--- config.mk ---
export PLATFORM = ihp-sg13g2
export DESIGN_NAME = rot13_link_host_flat
export DESIGN_NICKNAME = d
export VERILOG_FILES = /design/src/rtl/rot13_link_pkg.sv /design/src/rtl/rot13_link_host_if.sv /design/src/rtl/rot13_link_phase_timer.sv /design/src/rtl/rot13_link_host.sv /design/src/flat_wrapper.sv
export SDC_FILE = /design/constraint.sdc
export NUM_CORES = 1
export LEC_CHECK = 0
export BUFFER_PORTS_ARGS = -buffer_cell sg13g2_buf_2
export CAP_MARGIN = 0
export CORE_ASPECT_RATIO = 0.75
export CORE_MARGIN = 20
export CORE_UTILIZATION = 40
export DETAILED_ROUTE_END_ITERATION = 8
export GPL_TIMING_DRIVEN = 1
export PLACE_DENSITY = 0.69
export SETUP_SLACK_MARGIN = 0.02
export SLEW_MARGIN = 20
export SYNTH_ARGS = -nofsm -noshare
export SYNTH_HDL_FRONTEND = slang
export SYNTH_HIERARCHICAL = 1
export SYNTH_SLANG_ARGS = --single-unit
--- constraint.sdc ---
create_clock -name clk -period 1.8 [get_ports clk]
set_input_delay 0.18 -clock clk [delete_from_list [all_inputs] [get_ports clk]]
set_output_delay 0.18 -clock clk [all_outputs]
set_load 0.03 [all_outputs]
--- src/rtl/rot13_link_pkg.sv ---
// Shared constants, state encoding and the ROT13 reference used to check device results.
package rot13_link_pkg;

    localparam logic [1:0] CTL_LOW   = 2'b00;
    localparam logic [1:0] CTL_HIGH  = 2'b01;
    localparam logic [1:0] CTL_XFORM = 2'b10;
    localparam logic [7:0] ACK_LOW   = 8'h0F;
    localparam logic [7:0] ACK_HIGH  = 8'hF0;

    typedef enum logic [2:0] {
        StIdle,
        StPhLo,
        StPhHi,
        StPhXf,
        StDone,
        StAbort
    } state_e;

    // Letters rotate by 13; other 7-bit codes pass through; the upper half maps to zero.
    function automatic logic [7:0] rot13_ref(input logic [7:0] b);
        logic [7:0] r;
        if (b[7]) begin
            r = 8'h00;
        end else if ((b >= 8'h41 && b <= 8'h4D) || (b >= 8'h61 && b <= 8'h6D)) begin
            r = b + 8'd13;
        end else if ((b >= 8'h4E && b <= 8'h5A) || (b >= 8'h6E && b <= 8'h7A)) begin
            r = b - 8'd13;
        end else begin
            r = b;
        end
        return r;
    endfunction

endpackage

--- src/rtl/rot13_link_host_if.sv ---
// Byte streams plus device-link pins of the ROT13 link host; master is the host side.
interface rot13_link_host_if;

    logic [7:0] in_data;
    logic       in_valid;
    logic       in_ready;
    logic [7:0] out_data;
    logic       out_valid;
    logic       out_ready;
    logic       out_mismatch;
    logic [1:0] link_ctl;
    logic [3:0] link_data;
    logic [7:0] link_rsp;
    logic       link_rst;
    logic       err_ack;
    logic       busy;

    modport master (
        input  in_data, in_valid, out_ready, link_rsp,
        output in_ready, out_data, out_valid, out_mismatch, link_ctl, link_data, link_rst,
               err_ack, busy
    );

    modport slave (
        output in_data, in_valid, out_ready, link_rsp,
        input  in_ready, out_data, out_valid, out_mismatch, link_ctl, link_data, link_rst,
               err_ack, busy
    );

endinterface

--- src/rtl/rot13_link_phase_timer.sv ---
// Per-phase wait counter and retry counter for the link host sequencer.
module rot13_link_phase_timer #(
    parameter int unsigned RSP_DELAY = 1,
    parameter int unsigned MAX_RETRY = 2
) (
    input  logic clk,
    input  logic reset,
    input  logic active_i,
    input  logic retry_clr_i,
    input  logic retry_inc_i,
    output logic sample_now_o,
    output logic retry_exhausted_o
);

    localparam int unsigned WaitW = $clog2(RSP_DELAY + 1);

    logic [WaitW-1:0] wait_q, wait_d;
    logic [2:0]       retry_q, retry_d;

    assign sample_now_o      = active_i && (wait_q == WaitW'(RSP_DELAY));
    assign retry_exhausted_o = (retry_q >= 3'(MAX_RETRY));

    // Clearing at the sample edge restarts the count for whichever phase comes next.
    always_comb begin
        wait_d  = (active_i && !sample_now_o) ? wait_q + WaitW'(1) : '0;
        retry_d = retry_q;
        if (retry_clr_i) begin
            retry_d = '0;
        end else if (retry_inc_i) begin
            retry_d = retry_q + 3'd1;
        end
    end

    always_ff @(posedge clk) begin
        if (reset) begin
            wait_q  <= '0;
            retry_q <= '0;
        end else begin
            wait_q  <= wait_d;
            retry_q <= retry_d;
        end
    end

endmodule

--- src/rtl/rot13_link_host.sv ---
// Host initiator: loads a byte as two nibbles, requests the transform and returns the result.
module rot13_link_host
    import rot13_link_pkg::*;
#(
    parameter int unsigned RSP_DELAY = 1,
    parameter int unsigned MAX_RETRY = 2
) (
    input  logic                      clk,
    input  logic                      reset,
    rot13_link_host_if.master         bus
);

    state_e     state_q, state_d;
    logic [7:0] byte_q, byte_d;
    logic [7:0] out_data_q, out_data_d;
    logic       out_valid_q, out_valid_d;
    logic       out_mismatch_q, out_mismatch_d;
    logic [1:0] link_ctl_q, link_ctl_d;
    logic [3:0] link_data_q, link_data_d;
    logic       link_rst_q, link_rst_d;
    logic       err_ack_q, err_ack_d;

    logic in_phase, sample_now, retry_exhausted, retry_clr, retry_inc;

    assign in_phase = (state_q == StPhLo) || (state_q == StPhHi) || (state_q == StPhXf);

    rot13_link_phase_timer #(
        .RSP_DELAY (RSP_DELAY),
        .MAX_RETRY (MAX_RETRY)
    ) u_timer (
        .clk               (clk),
        .reset             (reset),
        .active_i          (in_phase),
        .retry_clr_i       (retry_clr),
        .retry_inc_i       (retry_inc),
        .sample_now_o      (sample_now),
        .retry_exhausted_o (retry_exhausted)
    );

    always_comb begin
        state_d        = state_q;
        byte_d         = byte_q;
        out_data_d     = out_data_q;
        out_valid_d    = out_valid_q;
        out_mismatch_d = out_mismatch_q;
        link_ctl_d     = link_ctl_q;
        link_data_d    = link_data_q;
        link_rst_d     = 1'b0;
        err_ack_d      = err_ack_q;
        retry_clr      = 1'b0;
        retry_inc      = 1'b0;
        unique case (state_q)
            StIdle: begin
                if (bus.in_valid) begin
                    byte_d      = bus.in_data;
                    state_d     = StPhLo;
                    retry_clr   = 1'b1;
                    link_ctl_d  = CTL_LOW;
                    link_data_d = bus.in_data[3:0];
                end
            end
            StPhLo, StPhHi: begin
                if (sample_now) begin
                    if (bus.link_rsp == ((state_q == StPhLo) ? ACK_LOW : ACK_HIGH)) begin
                        retry_clr = 1'b1;
                        if (state_q == StPhLo) begin
                            state_d     = StPhHi;
                            link_ctl_d  = CTL_HIGH;
                            link_data_d = byte_q[7:4];
                        end else begin
                            state_d     = StPhXf;
                            link_ctl_d  = CTL_XFORM;
                            link_data_d = '0;
                        end
                    end else if (!retry_exhausted) begin
                        // Stay put with the same drive; the timer restarts the phase.
                        retry_inc = 1'b1;
                    end else begin
                        state_d     = StAbort;
                        link_ctl_d  = CTL_XFORM;
                        link_data_d = '0;
                        link_rst_d  = 1'b1;
                        err_ack_d   = 1'b1;
                    end
                end
            end
            StPhXf: begin
                if (sample_now) begin
                    out_data_d     = bus.link_rsp;
                    out_mismatch_d = (bus.link_rsp != rot13_ref(byte_q));
                    out_valid_d    = 1'b1;
                    state_d        = StDone;
                end
            end
            StDone: begin
                if (bus.out_ready) begin
                    out_valid_d = 1'b0;
                    state_d     = StIdle;
                end
            end
            StAbort: state_d = StIdle;
            default: state_d = StIdle;
        endcase
    end

    always_ff @(posedge clk) begin
        if (reset) begin
            state_q        <= StIdle;
            byte_q         <= '0;
            out_data_q     <= '0;
            out_valid_q    <= 1'b0;
            out_mismatch_q <= 1'b0;
            link_ctl_q     <= CTL_XFORM;
            link_data_q    <= '0;
            link_rst_q     <= 1'b1;
            err_ack_q      <= 1'b0;
        end else begin
            state_q        <= state_d;
            byte_q         <= byte_d;
            out_data_q     <= out_data_d;
            out_valid_q    <= out_valid_d;
            out_mismatch_q <= out_mismatch_d;
            link_ctl_q     <= link_ctl_d;
            link_data_q    <= link_data_d;
            link_rst_q     <= link_rst_d;
            err_ack_q      <= err_ack_d;
        end
    end

    assign bus.in_ready     = (state_q == StIdle) && !reset;
    assign bus.busy         = (state_q != StIdle);
    assign bus.out_data     = out_data_q;
    assign bus.out_valid    = out_valid_q;
    assign bus.out_mismatch = out_mismatch_q;
    assign bus.link_ctl     = link_ctl_q;
    assign bus.link_data    = link_data_q;
    assign bus.link_rst     = link_rst_q;
    assign bus.err_ack      = err_ack_q;

endmodule
--- src/flat_wrapper.sv ---
// flat-port wrapper written by rule: the top's interface ports become plain ports
module rot13_link_host_flat import rot13_link_pkg::*;
#(
    parameter int unsigned RSP_DELAY = 1,
    parameter int unsigned MAX_RETRY = 2
)
  (clk, reset, bus_in_data, bus_in_valid, bus_out_ready, bus_link_rsp, bus_in_ready, bus_out_data, bus_out_valid, bus_out_mismatch, bus_link_ctl, bus_link_data, bus_link_rst, bus_err_ack, bus_busy);
  rot13_link_host_if bus_i ();
  input  logic clk;
  input  logic reset;
  input wire logic [$bits(bus_i.in_data)-1:0] bus_in_data;
  input wire logic [$bits(bus_i.in_valid)-1:0] bus_in_valid;
  input wire logic [$bits(bus_i.out_ready)-1:0] bus_out_ready;
  input wire logic [$bits(bus_i.link_rsp)-1:0] bus_link_rsp;
  output wire logic [$bits(bus_i.in_ready)-1:0] bus_in_ready;
  output wire logic [$bits(bus_i.out_data)-1:0] bus_out_data;
  output wire logic [$bits(bus_i.out_valid)-1:0] bus_out_valid;
  output wire logic [$bits(bus_i.out_mismatch)-1:0] bus_out_mismatch;
  output wire logic [$bits(bus_i.link_ctl)-1:0] bus_link_ctl;
  output wire logic [$bits(bus_i.link_data)-1:0] bus_link_data;
  output wire logic [$bits(bus_i.link_rst)-1:0] bus_link_rst;
  output wire logic [$bits(bus_i.err_ack)-1:0] bus_err_ack;
  output wire logic [$bits(bus_i.busy)-1:0] bus_busy;
  assign bus_i.in_data = bus_in_data;
  assign bus_i.in_valid = bus_in_valid;
  assign bus_i.out_ready = bus_out_ready;
  assign bus_i.link_rsp = bus_link_rsp;
  assign bus_in_ready = bus_i.in_ready;
  assign bus_out_data = bus_i.out_data;
  assign bus_out_valid = bus_i.out_valid;
  assign bus_out_mismatch = bus_i.out_mismatch;
  assign bus_link_ctl = bus_i.link_ctl;
  assign bus_link_data = bus_i.link_data;
  assign bus_link_rst = bus_i.link_rst;
  assign bus_err_ack = bus_i.err_ack;
  assign bus_busy = bus_i.busy;
  rot13_link_host #(.RSP_DELAY(RSP_DELAY), .MAX_RETRY(MAX_RETRY)) u_core (.clk(clk), .reset(reset), .bus(bus_i));
endmodule
* Yosys cells after proc, flatten, opt, wreduce, memory -nomap -nowiden
Index checks and enable logic that the tools add are counted.
Operators by class: add/subtract/negate cells 4, muxes and demuxes 41, bitwise logic cells 2, reduce and logical (&&, ||, !) cells 26, order comparisons 9, equality and inequality tests 11
Operators by type and width (count):
- $mux W8 | 6
- $ge A8 B7 Y1 const B | 4
- $le A8 B7 Y1 const B | 4
- $mux W4 | 5
- $mux W3 | 6
- $mux W1 | 14
- $pmux W3 S4 | 1
- $mux W2 | 5
- $add A8 B4 Y8 const B | 1
- $eq A8 B8 Y1 | 1
- $ne A2 B2 Y1 const B | 4
- $ne A8 B8 Y1 | 1
- $pmux W4 S2 | 1
- $reduce_and A4 Y1 | 2
- $sub A8 B4 Y8 const B | 1
- $logic_and A1 B1 Y1 | 7
- $eq A3 B2 Y1 const B | 2
- $reduce_or A2 Y1 | 3
- $reduce_and A5 Y1 | 1
- $logic_or A1 B1 Y1 | 4
- $pmux W1 S2 | 2
- $pmux W2 S2 | 1
- $reduce_and A2 Y1 | 2
- $reduce_bool A2 Y1 | 2
- other kinds (11) | 13
Storage, ports and cells: logic and storage cells 104, bits of input ports 20, bits in registers 33, output and inout bits 20

* Depth between registers and ports, before layout
depth after elaboration 9, gate-level depth with buffers 9, depth with buffers taken out 8

* Modules after synthesis
The synthesis kept the hierarchy.
Modules (own cells, without submodules):
- rot13_link_host | times used 1, sequential area each 1420.7 um2, area each 3565.0 um2, cells an instance 259
- rot13_link_phase_timer | times used 1, sequential area each 196.0 um2, area each 330.2 um2, cells an instance 17

* Least setup slack after synthesis
No wires, ideal clock.
path type register to register, start point register u_core.state_q[0], end point register u_core.out_mismatch_q (netlist: u_core/bus.out_mismatch), path slack 413 ps, stages on the path, launching flop included 9, required time 1675 ps, arrival time 1261 ps, path buffers 0, period minus slack after synthesis 1387 ps, library setup time 125 ps, cells stage by stage dfrbpq_1 > nor2_1 > nor2_1 > and2_1 > inv_1 > nor3_1 > nand3_1 > nor4_1 > a21oi_1
On the way: longest elaborated chain between the ends 5, elaborated cells between the ends (all ways) 7, classes of those cells eq/ne (3); reduce/logical (4)
Ends and longest elaborated chain:
- start: declaration | line rot13_link_host.sv:13 | state_e state_q, state_d;
- start signal: assignment | line rot13_link_host.sv:108 | state_q <= StIdle;
- start signal: assignment | line rot13_link_host.sv:118 | state_q <= state_d;
- $eq A3 B1 Y1 / $eq A3 B2 Y1 (equally long branches) | line rot13_link_host.sv:25 | assign in_phase = (state_q == StPhLo) || (state_q == StPhHi) || (state_q == StPhXf);
- $logic_or A1 B1 Y1 | line rot13_link_host.sv:25
- $logic_or A1 B1 Y1 * | line rot13_link_host.sv:25
- net u_core.in_phase | line rot13_link_host.sv:23 | logic in_phase, sample_now, retry_exhausted, retry_clr, retry_inc;
- $logic_and A1 B1 Y1 * | line rot13_link_phase_timer.sv:20 | assign sample_now_o = active_i && (wait_q == WaitW'(RSP_DELAY));
- net u_core.sample_now | line rot13_link_host.sv:23
- $reduce_and A2 Y1 (no line) *
- end signal: assignment | line rot13_link_host.sv:122 | out_mismatch_q <= out_mismatch_d;
- end: declaration | line rot13_link_host.sv:17 | logic out_mismatch_q, out_mismatch_d;
Mark *: on every way through the listed nets, which the timed path passes. The rest lies on a longest branch. A chain may end at the register's enable or synchronous reset.

* Worst setup path after layout
start point register u_core.state_q[0], end point register u_core.link_data_q[1] (netlist: u_core/bus.link_data[1])
On the way: longest elaborated chain between the ends 6, elaborated cells between the ends (all ways) 19, classes of those cells eq/ne (7); mux (5); reduce/logical (7)
Ends and longest elaborated chain:
- $eq A3 B1 Y1 / $eq A3 B2 Y1 (equally long branches) | line rot13_link_host.sv:25
- $logic_or A1 B1 Y1 | line rot13_link_host.sv:25
- $logic_or A1 B1 Y1 * | line rot13_link_host.sv:25
- net u_core.in_phase | line rot13_link_host.sv:23
- $logic_and A1 B1 Y1 * | line rot13_link_phase_timer.sv:20
- net u_core.sample_now | line rot13_link_host.sv:23
- $ne A2 B2 Y1 (no line) *
- $reduce_and A4 Y1 (no line) *
- end signal: assignment | line rot13_link_host.sv:124 | link_data_q <= link_data_d;
- end: declaration | line rot13_link_host.sv:19 | logic [3:0] link_data_q, link_data_d;
Mark *: on every way through the listed nets, which the timed path passes. The rest lies on a longest branch. The select of a mux whose other input is x is not followed.

==> run summary <==
Crit Path Class: register to register
Power Density: 461 mW/mm2
Syn Area/Cell: 14.1 um2
vias per inst: 5.66
P_leak: 287 nW
Least-Margin Pin Slew: 267 ps
post-synthesis sequential area ratio: 0.415
Layout area overhead: 18.8%
Max-cap violations: 0
Max-slew headroom: 0.894
CP Launch Type: register
layout cell share with drive strength beyond 1: 0.159
status: complete, no violations
PortBufs: 39
fin. max-slew vios: 0
worst hold endpoint: u_core/state_q[1]
class of the worst hold path: input pin to register
postcts setup bufs: 0
endpoints failing setup: 0
die width: 154 um
fin crit period: 1540 ps
Die H: 125 um
R2R cell count: 9
Final Wtd Congestion: 0.529
Setup WS post-layout: 262 ps
WL Metal2: 3430 um
worst IR drop on VDD: 0.00375 V
number of diodes: 0
YS warnings: 5
global-route wire length before repair: 12,800 um
Critical Path End Type: register
post-place setup slack: 250 ps
Num Clock Sinks: 33
GRT overflow: 0
synthesized cell area: 0.00390 mm2
# IOs: 40
reg2reg setup slack: 260 ps
die area: 0.0193 mm2
Final Routed Wirelength: 7840 um
GRT Util Overall: 0.0575
Post-CTS Hold Fix Bufs: 0
routed length per placed instance: 21.2 um
DRC: 0
largest net degree at the start of global routing: 9
core area: 0.00903 mm2
HPWL after DPL: 6390 um
initial drt markers: 73
CTS root buf: buf_4
global routing usage on Metal4: 0
post-cts repair resize count: 0
vias in the first global route: 2,194
Row Count: 21
clk_skew: 4.61 ps
number of routed nets with antenna violations: 0
Clock Path Buffers: 2
H-tree depth: 3
CP required: 1900 ps
n_taps: 0
Num CTS Buffers: 9
Detailed Routing Iterations Pass 1: 4
pins over their fanout limit: 0
TNS Setup: 0 ps
CTS tree: done
Crit path arrival time: 1640 ps
Clk Latency, worst-skew pair: 220 ps
initial antenna violation count: 0
RR Endpoint: u_core/bus.link_data[1]
worst hold start: reset
busiest grt layer: Metal2
routing usage on Metal2: 0.117
distinct cell type count after synthesis: 33
DR WL Metal3: 4280 um
Nets: 385
CP max FO: 8
RSZ-0062 raised after global routing: no
CTS clk-pin slew, worst paths: 40 ps
Synth Register Bits: 33
Initial Util: 0.431
Fmax: 650 MHz
Cells after Synth: 276
hold path cells: 2
Vias: 2,093
RR Startpoint: u_core/state_q[0]
Metal3 Usage GRT: 0.113
final critical-path share of the clock period: 0.855
DR WL Metal4: 106 um
Final Hold Vio Count: 0
## metal layers
metal | share of wire | vias up
Metal1 | - | 1119
Metal2 | 0.44 | 933
Metal3 | 0.55 | 37
Metal4 | 0.014 | 4
Metal5 | 0.0019 | -
## placed cells by master (no fill, tap or decap)
master	n
nand2_1	55
buf_2	39
dfrbpq_1	33
tiehi	33
a21oi_1	27
inv_1	23
buf_1	21
nor2_1	14
nand3_1	14
o21ai_1	14
nor3_1	11
nand2b_1	11
or2_1	10
buf_4	9
a22oi_1	8
a221oi_1	7
and2_1	7
xnor2_1	5
nor2b_1	4
a21oi_2	4
nor4_2	3
nand3b_1	3
nand4_1	3
nor3_2	2
and4_1	2
xor2_1	2
nand2b_2	1
or2_2	1
and3_1	1
a21o_1	1
or3_1	1
nor4_1	1
## per-stage QoR
stage / std cells / util / area [um2] / hold WS (ps) / power [mW]
finish: 370 / 0.513 / 4630 / 103 / 2.13
global route: 370 / 0.513 / 4630 / 79.1 / 2.26
CTS: 370 / 0.513 / 4630 / 89.4 / 2.15
detailed placement: 354 / 0.494 / 4460 / 251 / 1.76
global placement: 354 / 0.494 / 4460 / 247 / 1.75
floorplan: 307 / - / 4120 / 231 / 1.60
## flip-flops by register name, indices dropped and copies added, names as in the netlist
signal                   flops
u_core/state_q               3
u_core/bus.out_mismatch      1
u_core/bus.link_rst          1
u_core/bus.link_ctl          2
u_core/bus.out_valid         1
u_core/bus.link_data         4
u_core/u_timer/wait_q        1
u_core/byte_q                8
u_core/u_timer/retry_q       3
u_core/bus.err_ack           1
u_core/bus.out_data          8
## kinds of logic (layout without fill, tap and decap cells)
kind of cell,after synthesis,count (layout),share of synthesized area
buffers and inverters,29,92,0.0652
xor gates and xnor gates,7,7,0.0261
DFF,33,33,0.415
AOI/OAI and AO/OA,61,61,0.162
and+or+nand+nor,144,144,0.328
other,2,33,0.00373
## worst max-delay path by stage
stage,startpoint,to,slack (ps)
floorplan,u_core/state_q[0],u_core/bus.out_mismatch,410
global placement,bus_link_rsp[1],u_core/bus.link_data[1],340
detailed placement,bus_link_rsp[1],u_core/bus.link_data[0],250
CTS,u_core/state_q[0],u_core/bus.link_data[0],260
global route,u_core/state_q[0],u_core/bus.link_data[0],140
finish,u_core/state_q[0],u_core/bus.link_data[1],260
## critical path, cell delays in order, from the launching register on
cell	delay, ps
dfrbpq_1	260
nor2_1	90
nor2_1	100
and2_1	170
o21ai_1	100
a22oi_1	160
nand3_1	160
buf_1	170
or2_1	150
a21oi_2	70
## synthesized netlist by cell type
master     n  area (um2)
nand2_1   55         399
dfrbpq_1  33        1620
a21oi_1   27         245
inv_1     16        87.1
nand3_1   14         127
nor2_1    14         102
o21ai_1   14         127
nand2b_1  11        99.8
nor3_1    11        99.8
or2_1     10        90.7
a22oi_1    8        86.8
a221oi_1   7         102
and2_1     7        63.5
buf_1      6        43.5
xnor2_1    5        72.6
a21oi_2    4        58.1
nor2b_1    4        36.3
buf_4      3        43.5
buf_8      3        70.8
nand3b_1   3        38.1
nand4_1    3        32.7
nor4_2     3        65.3
and4_1     2        29.0
nor3_2     2        32.7
tiehi      2        14.5
xor2_1     2        29.0
a21o_1     1        12.7
and3_1     1        12.7
buf_2      1        9.07
nand2b_2   1        14.5
nor4_1     1        10.9
or2_2      1        10.9
or3_1      1        12.7
## cell type report
type	count	area [um2]
fillers	556	4400
clock buffers	9	131
repair buffers	60	506
tie cells	33	240
multi-input cells	212	2010
flip-flops and latches	33	1620
inverters	16	87.1
clock inverters	7	38.1
## power by group
part           switching, mW  internal (mW)  total, mW
Clock                  0.184          0.195      0.379
Combinational          0.375          0.224      0.599
Sequential            0.0506           1.10       1.16
Total                  0.610           1.52       2.13
Power figures use the tool's default switching activity.
